**src/rtl/cmp_seq_ctrl_pkg.sv**
```systemverilog
// Shared constants for the nibble-serial magnitude comparator controller.
package cmp_seq_ctrl_pkg;

  localparam int unsigned NIB_W = 4;

  typedef enum logic [1:0] {
    ST_IDLE = 2'b00,
    ST_RUN  = 2'b01,
    ST_DONE = 2'b10
  } state_t;

endpackage

```
**src/rtl/cmp_seq_ctrl_cmp4.sv**
```systemverilog
// Combinational 4-bit unsigned magnitude comparator, the shared compare resource.
module cmp_4bit
  import cmp_seq_ctrl_pkg::*;
(
  input  logic [NIB_W-1:0] a,
  input  logic [NIB_W-1:0] b,
  output logic             lth_c,
  output logic             equ_c,
  output logic             gth_c
);

  assign lth_c = (a < b);
  assign equ_c = (a == b);
  assign gth_c = (a > b);

endmodule

```
**src/rtl/cmp_seq_ctrl.sv**
```systemverilog
// Multi-cycle 4N-bit magnitude comparator: walks operand nibbles MSB first
// through one cmp_4bit, stopping at the first unequal nibble.
module cmp_seq_ctrl
  import cmp_seq_ctrl_pkg::*;
#(
  parameter int unsigned N = 4
) (
  input  logic           clk,
  input  logic           rst,
  input  logic           req,
  input  logic           sgn,
  input  logic [4*N-1:0] x,
  input  logic [4*N-1:0] y,
  output logic           ack,
  output logic           busy,
  output logic           lth,
  output logic           equ,
  output logic           gth
);

  localparam int unsigned W  = NIB_W * N;
  localparam int unsigned CW = (N > 1) ? $clog2(N) : 1;

  state_t         state, state_nx;
  logic [W-1:0]   xs, ys, xs_nx, ys_nx;
  logic           sg, sg_nx;
  logic [CW-1:0]  cnt, cnt_nx;
  logic           ack_nx, busy_nx, lth_nx, equ_nx, gth_nx;
  logic           first;
  logic [NIB_W-1:0] nib_x, nib_y;
  logic           c_lth, c_equ, c_gth;

  // Offset-binary trick: flipping the sign bit of the top nibble makes
  // an unsigned compare order two's-complement values correctly.
  assign first = (cnt == CW'(N - 1));
  assign nib_x = xs[W-1 -: NIB_W] ^ {(sg & first), 3'b000};
  assign nib_y = ys[W-1 -: NIB_W] ^ {(sg & first), 3'b000};

  cmp_4bit u_cmp (
    .a     (nib_x),
    .b     (nib_y),
    .lth_c (c_lth),
    .equ_c (c_equ),
    .gth_c (c_gth)
  );

  // State and datapath registers.
  always_ff @(posedge clk or negedge rst) begin
    if (!rst) begin
      state <= ST_IDLE;
      xs    <= '0;
      ys    <= '0;
      sg    <= 1'b0;
      cnt   <= '0;
      ack   <= 1'b0;
      busy  <= 1'b0;
      lth   <= 1'b0;
      equ   <= 1'b0;
      gth   <= 1'b0;
    end else begin
      state <= state_nx;
      xs    <= xs_nx;
      ys    <= ys_nx;
      sg    <= sg_nx;
      cnt   <= cnt_nx;
      ack   <= ack_nx;
      busy  <= busy_nx;
      lth   <= lth_nx;
      equ   <= equ_nx;
      gth   <= gth_nx;
    end
  end

  // Next-state logic.
  always_comb begin
    state_nx = state;
    case (state)
      ST_IDLE: if (req) state_nx = ST_RUN;
      ST_RUN:  if (c_lth || c_gth || (cnt == '0)) state_nx = ST_DONE;
      ST_DONE: if (!req) state_nx = ST_IDLE;
      default: state_nx = ST_IDLE;
    endcase
  end

  // Datapath and output next values.
  always_comb begin
    xs_nx   = xs;
    ys_nx   = ys;
    sg_nx   = sg;
    cnt_nx  = cnt;
    lth_nx  = lth;
    equ_nx  = equ;
    gth_nx  = gth;
    busy_nx = (state_nx == ST_RUN);
    ack_nx  = (state_nx == ST_DONE);
    case (state)
      ST_IDLE: begin
        if (req) begin
          xs_nx  = x;
          ys_nx  = y;
          sg_nx  = sgn;
          cnt_nx = CW'(N - 1);
          lth_nx = 1'b0;
          equ_nx = 1'b0;
          gth_nx = 1'b0;
        end
      end
      ST_RUN: begin
        if (c_lth || c_gth) begin
          lth_nx = c_lth;
          gth_nx = c_gth;
        end else if (cnt == '0) begin
          equ_nx = c_equ;
        end else begin
          xs_nx  = xs << NIB_W;
          ys_nx  = ys << NIB_W;
          cnt_nx = cnt - CW'(1);
        end
      end
      default: ;
    endcase
  end

endmodule

```
**config.mk**
```make
export PLATFORM = ihp-sg13g2
export DESIGN_NAME = cmp_seq_ctrl
export DESIGN_NICKNAME = d
export VERILOG_FILES = /design/src/rtl/cmp_seq_ctrl_pkg.sv /design/src/rtl/cmp_seq_ctrl_cmp4.sv /design/src/rtl/cmp_seq_ctrl.sv
export SDC_FILE = /design/constraint.sdc
export NUM_CORES = 1
export LEC_CHECK = 0
export BUFFER_PORTS_ARGS = -buffer_cell sg13g2_buf_2
export CAP_MARGIN = 30
export CELL_PAD_IN_SITES_DETAIL_PLACEMENT = 0
export CELL_PAD_IN_SITES_GLOBAL_PLACEMENT = 1
export CORE_MARGIN = 35
export CORE_UTILIZATION = 35
export DETAILED_ROUTE_END_ITERATION = 10
export PLACE_DENSITY = 0.69
export SYNTH_ARGS = -nofsm -noshare
export SYNTH_HDL_FRONTEND = slang
export SYNTH_SLANG_ARGS = --single-unit
```
**constraint.sdc**
```tcl
create_clock -name clk -period 1.29 [get_ports clk]
set_input_delay 0 -clock clk [delete_from_list [all_inputs] [get_ports clk]]
set_output_delay 0 -clock clk [all_outputs]
set_load 0.01 [all_outputs]
```
==> summary.txt, run 1 <==
GP Congestion - 0.520
PortBufs - 40
Psw - 1.08 mW
Layout Cells excl Fill - 249
Core area - 10000 µm²
Post-synth cell types - 24
Post-route cell area - 4420 µm²
GRT Overall Usage - 0.0336
# placed instances - 220
Synth area leaders - dfrbpq_1 (54%), mux2_1 (22%), nand2_1 (3.8%), mux2_2 (2.7%), buf_16 (2.5%)
Die width - 172 µm
Via count - 1396
Reg2Reg Setup Slack - 0.05 ns
R2R cell count - 11
CP Class - flip-flop to flip-flop
Syn avg cell area - 22.0 µm²
Status - finished, final reports clean
DR pass1 iterations - 4
Rel. slew slack - 0.901
CTS tree - done
Post-DRT Antenna Nets - 0
Root Buffer - buf_4
Worst skew pair latency - 0.23 ns
Reported max-cap violation count - 0
Crit path cell chain - xnor2_1, nand4_1, buf_2, buf_1, buf_1, buf_1, buf_1, buf_1, nor2_2, a21oi_2, nor2_1
Part of the power in combinational logic - 0.309
Critical path's largest stage delay - 0.21 ns
Worst hold slack - 0.0172 ns
Pwr/cell area - 1090 nW/µm²
H-tree levels - 3
Critical path arrival - 1.36 ns
P&R area growth vs syn - 21.7%
Sink Count - 40
Share of cells above drive strength 1 - 0.301
Reg2reg end - equ
Max-fanout violation count - 0
DR iter-0 viols - 57
CP max stage cell - dfrbpq_2
Int Pwr - 3.73 mW
Post-synthesis cell count - 165
Die area - 29500 µm²
Final #Nets - 281
Final core occ - 0.442
Skew final - 0.00728 ns
Critical Path RT - 1.40 ns
Most used cell, CP - buf_1
Largest net degree at the start of global routing - 9
Reg-to-Reg Start - xs[14]
Type of origin of the critical path - flip-flop
Final Hold Viols - 0
Antenna Cells - 0
CTS max path bufs - 2
# DRC - 0
Rows - 26
Total power draw - 4.81 mW
Net switching fraction of the power - 0.225
First-pass GRT wire length - 10600 µm
Clock power frac - 0.122
Mapped Area - 3630 µm²
Routed vias/inst - 5.61
Num CTS Buffers - 9
Detailed Route WL - 6820 µm
Initial Utilization - 0.363
Wirelength per Cell - 27.4 µm
Fin crit share - 0.964
Setup Viol. Count Final - 0
Hold crit path type - input pin to asynchronous set/reset pin
Vias in the first global route - 1651
CP Capture Type - flip-flop
Post-synth top area cell - dfrbpq_1
Reg clk slew, reported paths - 0.05 ns
Leakage - 377 nW
N_taps - 0
RSZ-0062 raised after global routing - true
VDD IR max - 16.9 mV
Minimum clock period - 1.24 ns
Sequential share of power - 0.569
Die height - 172 µm
Max frequency - 804 MHz
IO Count - 41
Yosys warning total - 1
Synth top area share - 0.539
Max FO, Critical Path - 4
Remaining Overflow, GRT - 0
Net count after synthesis - 201
Slew @ Worst Pin - 0.247 ns
#FFs+latches synth - 40
HPWL after detailed placement - 5530 µm
Slew Limit Fails - 0
Initial antenna violation count - 0
Post-place instance area - 4030 µm²
Post-synthesis sequential area ratio - 0.539
[synth_stat cells (all sizes together)]
| library cell | count |
|---|---|
| a21oi | 4 |
| a22oi | 2 |
| and2 | 1 |
| buf | 8 |
| dfrbpq | 40 |
| inv | 1 |
| mux2 | 50 |
| nand2 | 19 |
| nand2b | 5 |
| nand3 | 2 |
| nand3b | 1 |
| nand4 | 1 |
| nor2 | 3 |
| nor2b | 6 |
| nor3 | 5 |
| nor4 | 1 |
| o21ai | 10 |
| or2 | 2 |
| xnor2 | 4 |
[registers in the layout (all words and copies together) (netlist names)]
register  cells
equ           1
xs           16
sg            1
gth           1
ack           1
ys           16
cnt           2
lth           1
busy          1
[power groups by stage]
stage	combinational [mW]	clock (mW)	sequential, mW
floorplan	1.23	0	2.69
global placement	1.40	0	2.76
detailed placement	1.41	0	2.77
CTS	1.47	0.601	2.75
global route	1.63	0.647	2.80
finish	1.49	0.588	2.74
[layer usage]
| layer | GRT usage | wire (µm) | vias up |
|---|---|---|---|
| Metal5 | 0 | 0 | - |
| Metal4 | 0 | 9 | 0 |
| Metal2 | 0.0795 | 3650 | 619 |
| Metal3 | 0.0570 | 3160 | 4 |
| Metal1 | - | - | 773 |
[per-stage QoR]
stage	setup WS (ns)	setup TNS, ns
2_1_floorplan	-0.00995	-0.178
3_3_place_gp	0.0531	0
3_5_place_dp	-0.00346	-0.00660
4_1_cts	-0.00537	-0.0271
5_1_grt	-0.0328	-0.208
6_report	0.0466	0
[placed cells by master, fill, tap and decap left out]
cell type | synthesis | final
nand3b_1 | 1 | 1
a22oi_1 | 2 | 2
nand2b_1 | 5 | 5
or2_2 | 1 | 2
nand3_1 | 2 | 2
nand2_1 | 19 | 18
nor3_1 | 4 | 4
nor3_2 | 1 | 1
inv_1 | 1 | 1
dfrbpq_1 | 40 | 33
buf_2 | 0 | 46
o21ai_1 | 10 | 10
xnor2_1 | 4 | 4
mux2_2 | 5 | 5
nor2_2 | 0 | 1
nor2b_1 | 6 | 6
and2_1 | 1 | 1
nor2_1 | 3 | 2
dfrbpq_2 | 0 | 7
nand2_2 | 0 | 1
mux2_1 | 45 | 45
nand4_1 | 1 | 1
dlygate4sd3_1 | 0 | 9
a21oi_1 | 4 | 3
a21oi_2 | 0 | 1
nor4_1 | 1 | 1
buf_1 | 5 | 26
buf_4 | 0 | 11
[worst max-delay path, delay by kind of cell (launching register included)]
family                    cells  cell delay, ns
buffers and inverters         6            0.46
and+or+nand+nor               3            0.29
DFF                           1            0.21
xor gates and xnor gates      1            0.10
AOI/OAI and AO/OA             1            0.08
[how the worst max path moves through the flow]
stage,from,cells past startpoint,to
after global routing,xs[14],11,equ
final,xs[14],11,equ
after global placement,ys[14],6,ys[11]
after detailed placement,ys[14],6,ys[11]
after floorplan,xs[14],7,ys[13]
after CTS,xs[15],6,xs[6]
[cell families after synthesis]
group                  Yosys count  synth area share
multiplexers                    50             0.252
AO/OA/AOI/OAI                   16            0.0409
XOR/XNOR                         4            0.0160
flip-flops                      40             0.539
buffers and inverters            9            0.0430
AND/OR/NAND/NOR                 46             0.108
[what timing repair did]
action | CTS | global route
pin swaps | 1 | 1
setup endpoints to repair | 4 | 28
endpoints found under the hold margin | 9 | 0
hold buffers | 9 | 0
setup buffers | 4 | 1
resized for setup | 1 | 8
[area by class of cell]
type                    count  area [µm²]
fillers                   595        5580
clock buffers              15         174
repair buffers             77         738
multi-input cells         116        1530
inverters                   1        5.44
flip-flops and latches     40        1970
No activity file was read; power rests on OpenSTA's default activity.
==> run 2: changes to the inputs <==
Settings changed: CORE_ASPECT_RATIO from default to 1.75.
==> summary.txt, run 2 (synthesis results as in run 1) <==
Worst path buffer plus inverter count - 2
Sequential share of power - 0.539
Routed vias/inst - 5.59
Net switching fraction of the power - 0.230
Vias in the first global route - 1521
IO Count - 41
P&R area growth vs syn - 25.7%
Int Pwr - 3.86 mW
Initial antenna violation count - 0
DR iter-0 viols - 58
Layout Cells excl Fill - 255
First-pass GRT wire length - 10800 µm
Die height - 205 µm
Wirelength per Cell - 28.9 µm
# placed instances - 221
Critical path arrival - 1.39 ns
Setup Viol. Count Final - 0
Sink Count - 40
Slew @ Worst Pin - 0.225 ns
Fin crit share - 0.994
Fillers - 593
DR pass1 iterations - 4
Critical path's largest stage delay - 0.20 ns
CTS tree - done
GRT Overall Usage - 0.0341
Final Hold Viols - 0
Detailed Route WL - 7370 µm
WL Metal2 - 4610 µm
Largest net degree at the start of global routing - 9
Num CTS Buffers - 9
N_taps - 0
Commonest cells after routing, fill and taps aside - mux2_1 (45), buf_2 (45), dfrbpq_1 (33), buf_1 (27), nand2_1 (18)
Clock power frac - 0.119
PortBufs - 40
Crit path cell chain - xnor2_1, nand4_1, buf_1, nor3_2, or2_2, buf_8, mux2_1
GP Congestion - 0.493
Skew final - 0.00407 ns
CP Capture Type - flip-flop
Share of cells above drive strength 1 - 0.306
Psw - 1.15 mW
Remaining Overflow, GRT - 0
Most used routing layer - Metal2
Initial Utilization - 0.368
Final #Nets - 287
HPWL after detailed placement - 5740 µm
# DRC - 0
Worst hold slack - 0.0494 ns
Metal2 Track Usage GR - 0.0943
CP max stage cell - dfrbpq_2
Pwr/cell area - 1100 nW/µm²
WL Metal3 - 2730 µm
Die width - 147 µm
WL Metal4 - 28 µm
VDD IR max - 10.3 mV
Rows - 34
Status - finished, final reports clean
Core area - 9870 µm²
Slew Limit Fails - 0
Critical Path RT - 1.39 ns
CTS max path bufs - 2
Leakage - 361 nW
Type of origin of the critical path - flip-flop
RSZ-0062 raised after global routing - true
Reg clk slew, reported paths - 0.04 ns
Top cell family by delay on the critical path - simple AND/OR/NAND/NOR gates
Top flop regs - xs (16), ys (16), cnt (2)
Part of the power in combinational logic - 0.342
Max frequency - 780 MHz
Worst skew pair latency - 0.22 ns
Metal4 usage - 0
Die area - 30100 µm²
Reported max-cap violation count - 0
Minimum clock period - 1.28 ns
Max-fanout violation count - 0
Post-DRT Antenna Nets - 0
Hold crit path type - input pin to flip-flop
Root Buffer - buf_4
H-tree levels - 3
Metal3 Track Usage GR - 0.0470
Rel. slew slack - 0.910
CP Class - flip-flop to flip-flop
Via count - 1426
Max FO, Critical Path - 8
Antenna Cells - 0
==> run 2: cell count changes in the layout (fill, tap and decap cells not counted), sizes merged <==
cell	before	now
buf	83	88
dlygate4sd3	9	10
==> run 2: routing by layer <==
| metal | vias up | share of wire |
|---|---|---|
| Metal5 | - | 0 |
| Metal4 | 0 | 0.0038 |
| Metal3 | 9 | 0.37 |
| Metal2 | 630 | 0.63 |
| Metal1 | 787 | - |
==> run 2: final timing paths <==
kind / startpoint / to / slack (ns) / depth (start not counted)
worst max-delay path: ys[12] / ys[13] / 0.007 / 7
worst min register to register: ys[2] / ys[2] / 0.29 / 2
min in group asynchronous: rst / xs[2] / 0.37 / 2
worst min-delay path: y[6] / ys[6] / 0.05 / 3
max in group asynchronous: rst / ys[9] / 0.50 / 4
worst max register to register: ys[12] / ys[13] / 0.007 / 7
==> run 2: worst min-delay path, delay by kind of cell <==
kind,cells,cell delay (ns)
buf+inv,1,0.05
mux,2,0.16
==> run 2: layout make-up <==
cell class / instances / area [µm²] / share of cell area
repair buffers: 83 / 889 / 0.195
inverters: 1 / 5.44 / 0.00119
multi-input cells: 116 / 1530 / 0.334
flip-flops and latches: 40 / 1970 / 0.432
clock buffers: 15 / 174 / 0.0381
==> run 2: power groups by stage <==
| stage | clock (mW) | combinational (mW) | sequential (mW) |
|---|---|---|---|
| 6_report | 0.594 | 1.72 | 2.70 |
| 3_5_place_dp | 0 | 1.53 | 2.73 |
| 2_1_floorplan | 0 | 1.23 | 2.69 |
| 5_1_grt | 0.654 | 1.87 | 2.75 |
| 3_3_place_gp | 0 | 1.52 | 2.72 |
| 4_1_cts | 0.609 | 1.59 | 2.71 |
==> run 2: metrics by stage <==
stage                util  instance area [µm²]  setup WS (ns)  setup TNS (ns)  power [mW]
floorplan               -                 3640       -0.00995          -0.178        3.92
global placement    0.412                 4070         0.0530               0        4.24
detailed placement  0.412                 4070        -0.0290          -0.230        4.26
CTS                 0.449                 4430        0.00200               0        4.91
global route        0.463                 4570         -0.108           -1.92        5.27
finish              0.463                 4570        0.00722               0        5.01
==> run 2: repair_timing <==
action / in CTS / in global routing
pin swaps: 1 / 5
hold endpoints to repair: 13 / 0
hold buffers: 10 / 0
endpoints found under the setup margin: 22 / 32
setup buffers: 4 / 6
gates resized for setup: 1 / 16
==> run 3: changes to the inputs <==
Settings changed: CORE_ASPECT_RATIO 1.75 to default, HOLD_SLACK_MARGIN from default to 0.15, SETUP_SLACK_MARGIN from default to 0.02.
==> summary.txt, run 3 (synthesis results as in run 1) <==
GP Congestion - 0.520
Initial Utilization - 0.363
CTS max path bufs - 2
Type of origin of the critical path - flip-flop
Hold endpoint - equ
Reg clk slew, reported paths - 0.04 ns
Num CTS Buffers - 9
Wirelength per Cell - 26.0 µm
Max-fanout violation count - 0
Remaining Overflow, GRT - 0
Max FO, Critical Path - 4
Final #Nets - 308
DR pass1 iterations - 4
Slew Limit Fails - 0
Hold path start - equ
Total power draw - 4.91 mW
Sequential share of power - 0.559
Clock power frac - 0.120
Top cell family by delay on the critical path - buffers and inverters
H-tree levels - 3
Critical path arrival - 1.36 ns
First-pass GRT wire length - 11100 µm
CTS tree - done
Max frequency - 803 MHz
Part of the power in combinational logic - 0.322
Core area - 10000 µm²
Vias in the first global route - 1752
Hold crit path type - flip-flop to flip-flop
Leakage - 358 nW
Leading cell type in the layout, fill and taps excluded - buf_2
Root Buffer - buf_4
N_taps - 0
Via count - 1487
Detailed Route WL - 7160 µm
R2R cell count - 11
Commonest cells after routing, fill and taps aside - buf_2 (46), mux2_1 (45), dlygate4sd3_1 (35), dfrbpq_1 (33), buf_1 (26)
Critical path's largest stage delay - 0.21 ns
CP Capture Type - flip-flop
Reg-to-Reg Start - xs[14]
IO Count - 41
Final Hold Viols - 0
HPWL after detailed placement - 5530 µm
Share of cells above drive strength 1 - 0.275
DR iter-0 viols - 55
Critical Path RT - 1.40 ns
Pwr/cell area - 1010 nW/µm²
Layout Cells excl Fill - 276
Sink Count - 40
Worst skew pair latency - 0.23 ns
Hold path cells - 2
Largest net degree at the start of global routing - 9
Slew @ Worst Pin - 0.249 ns
# DRC - 0
Die area - 29500 µm²
TNS Setup - 0 ns
Status - finished, final reports clean
PortBufs - 40
Most used cell, CP - buf_1
Reg2Reg Setup Slack - 0.04 ns
Top flop regs - xs (16), ys (16), cnt (2)
Reg2reg end - equ
Int Pwr - 3.81 mW
Reported max-cap violation count - 0
Post-DRT Antenna Nets - 0
CP max stage cell - dfrbpq_2
Skew final - 0.00671 ns
VDD IR max - 15.6 mV
Setup Viol. Count Final - 0
Rel. slew slack - 0.901
Fin crit share - 0.966
Die height - 172 µm
CP Class - flip-flop to flip-flop
Worst setup slack after placement - -0.00346 ns
Routed vias/inst - 5.39
GRT Overall Usage - 0.0349
Rows - 26
Net switching fraction of the power - 0.224
Psw - 1.10 mW
Die width - 172 µm
Initial antenna violation count - 0
RSZ-0062 raised after global routing - true
Worst path buffer plus inverter count - 6
Antenna Cells - 0
Crit path cell chain - xnor2_1, nand4_1, buf_2, buf_1, buf_1, buf_1, buf_1, buf_1, nor2_2, a21oi_2, nor2_1
# placed instances - 220
Final worst slack - 0.0440 ns
Minimum clock period - 1.25 ns
P&R area growth vs syn - 34.3%
run 3: cell count changes in the layout (fill, tap and decap cells not counted), sizes merged:
cell	previous run	this run
buf	88	84
dlygate4sd3	10	35
run 3: timing repair:
item                       in CTS  in global routing
pin swaps                       2                  2
hold endpoints to repair       40                  0
hold buffers                   35                  0
gates resized for setup         1                 12
setup endpoints to repair      19                 32
setup buffers                   4                  2
run 3: area by class of cell:
cell class,count,area [µm²]
Sequential cell,40,1970
Timing Repair Buffer,104,1200
Clock buffer,15,174
Inverter,1,5.44
Multi-Input combinational cell,116,1530
Fill cell,569,5120
run 3: worst max-delay path by stage:
stage                     cells past startpoint     end  slack (ns)   start
after floorplan                               7  ys[13]       -0.01  xs[14]
after global placement                        6  ys[11]        0.05  ys[14]
after detailed placement                      6  ys[11]      -0.003  ys[14]
after CTS                                     6   xs[6]       0.003  xs[15]
after global routing                         11     equ       -0.03  xs[14]
final                                        11     equ        0.04  xs[14]
run 3: per-layer routing:
| layer | share of wire | vias up | wire, µm | GRT usage |
|---|---|---|---|---|
| Metal1 | - | 827 | - | - |
| Metal3 | 0.45 | 4 | 3230 | 0.0575 |
| Metal2 | 0.55 | 656 | 3920 | 0.0848 |
| Metal4 | 0.0025 | 0 | 18 | 0 |
| Metal5 | 0 | - | 0 | 0 |
run 3: metrics by stage:
stage	util	cell area, µm²	hold WS, ns
after floorplan	-	3640	0.0956
after global placement	0.403	4030	0.163
after detailed placement	0.403	4030	0.164
after CTS	0.481	4810	0.293
after global routing	0.488	4880	0.285
final	0.488	4880	0.288
run 3: worst register-to-register path, stage by stage (launching register included):
cell and delay [ns]:
dfrbpq_2 0.21, xnor2_1 0.10, nand4_1 0.13, buf_2 0.12, buf_1 0.07, buf_1 0.06
buf_1 0.06, buf_1 0.06, buf_1 0.09, nor2_2 0.10, a21oi_2 0.08, nor2_1 0.06
run 3: power by group through the flow:
stage | sequential, mW | clock (mW) | combinational [mW]
finish | 2.74 | 0.587 | 1.58
global route | 2.80 | 0.647 | 1.73
detailed placement | 2.77 | 0 | 1.41
CTS | 2.75 | 0.601 | 1.52
floorplan | 2.69 | 0 | 1.23
global placement | 2.76 | 0 | 1.40
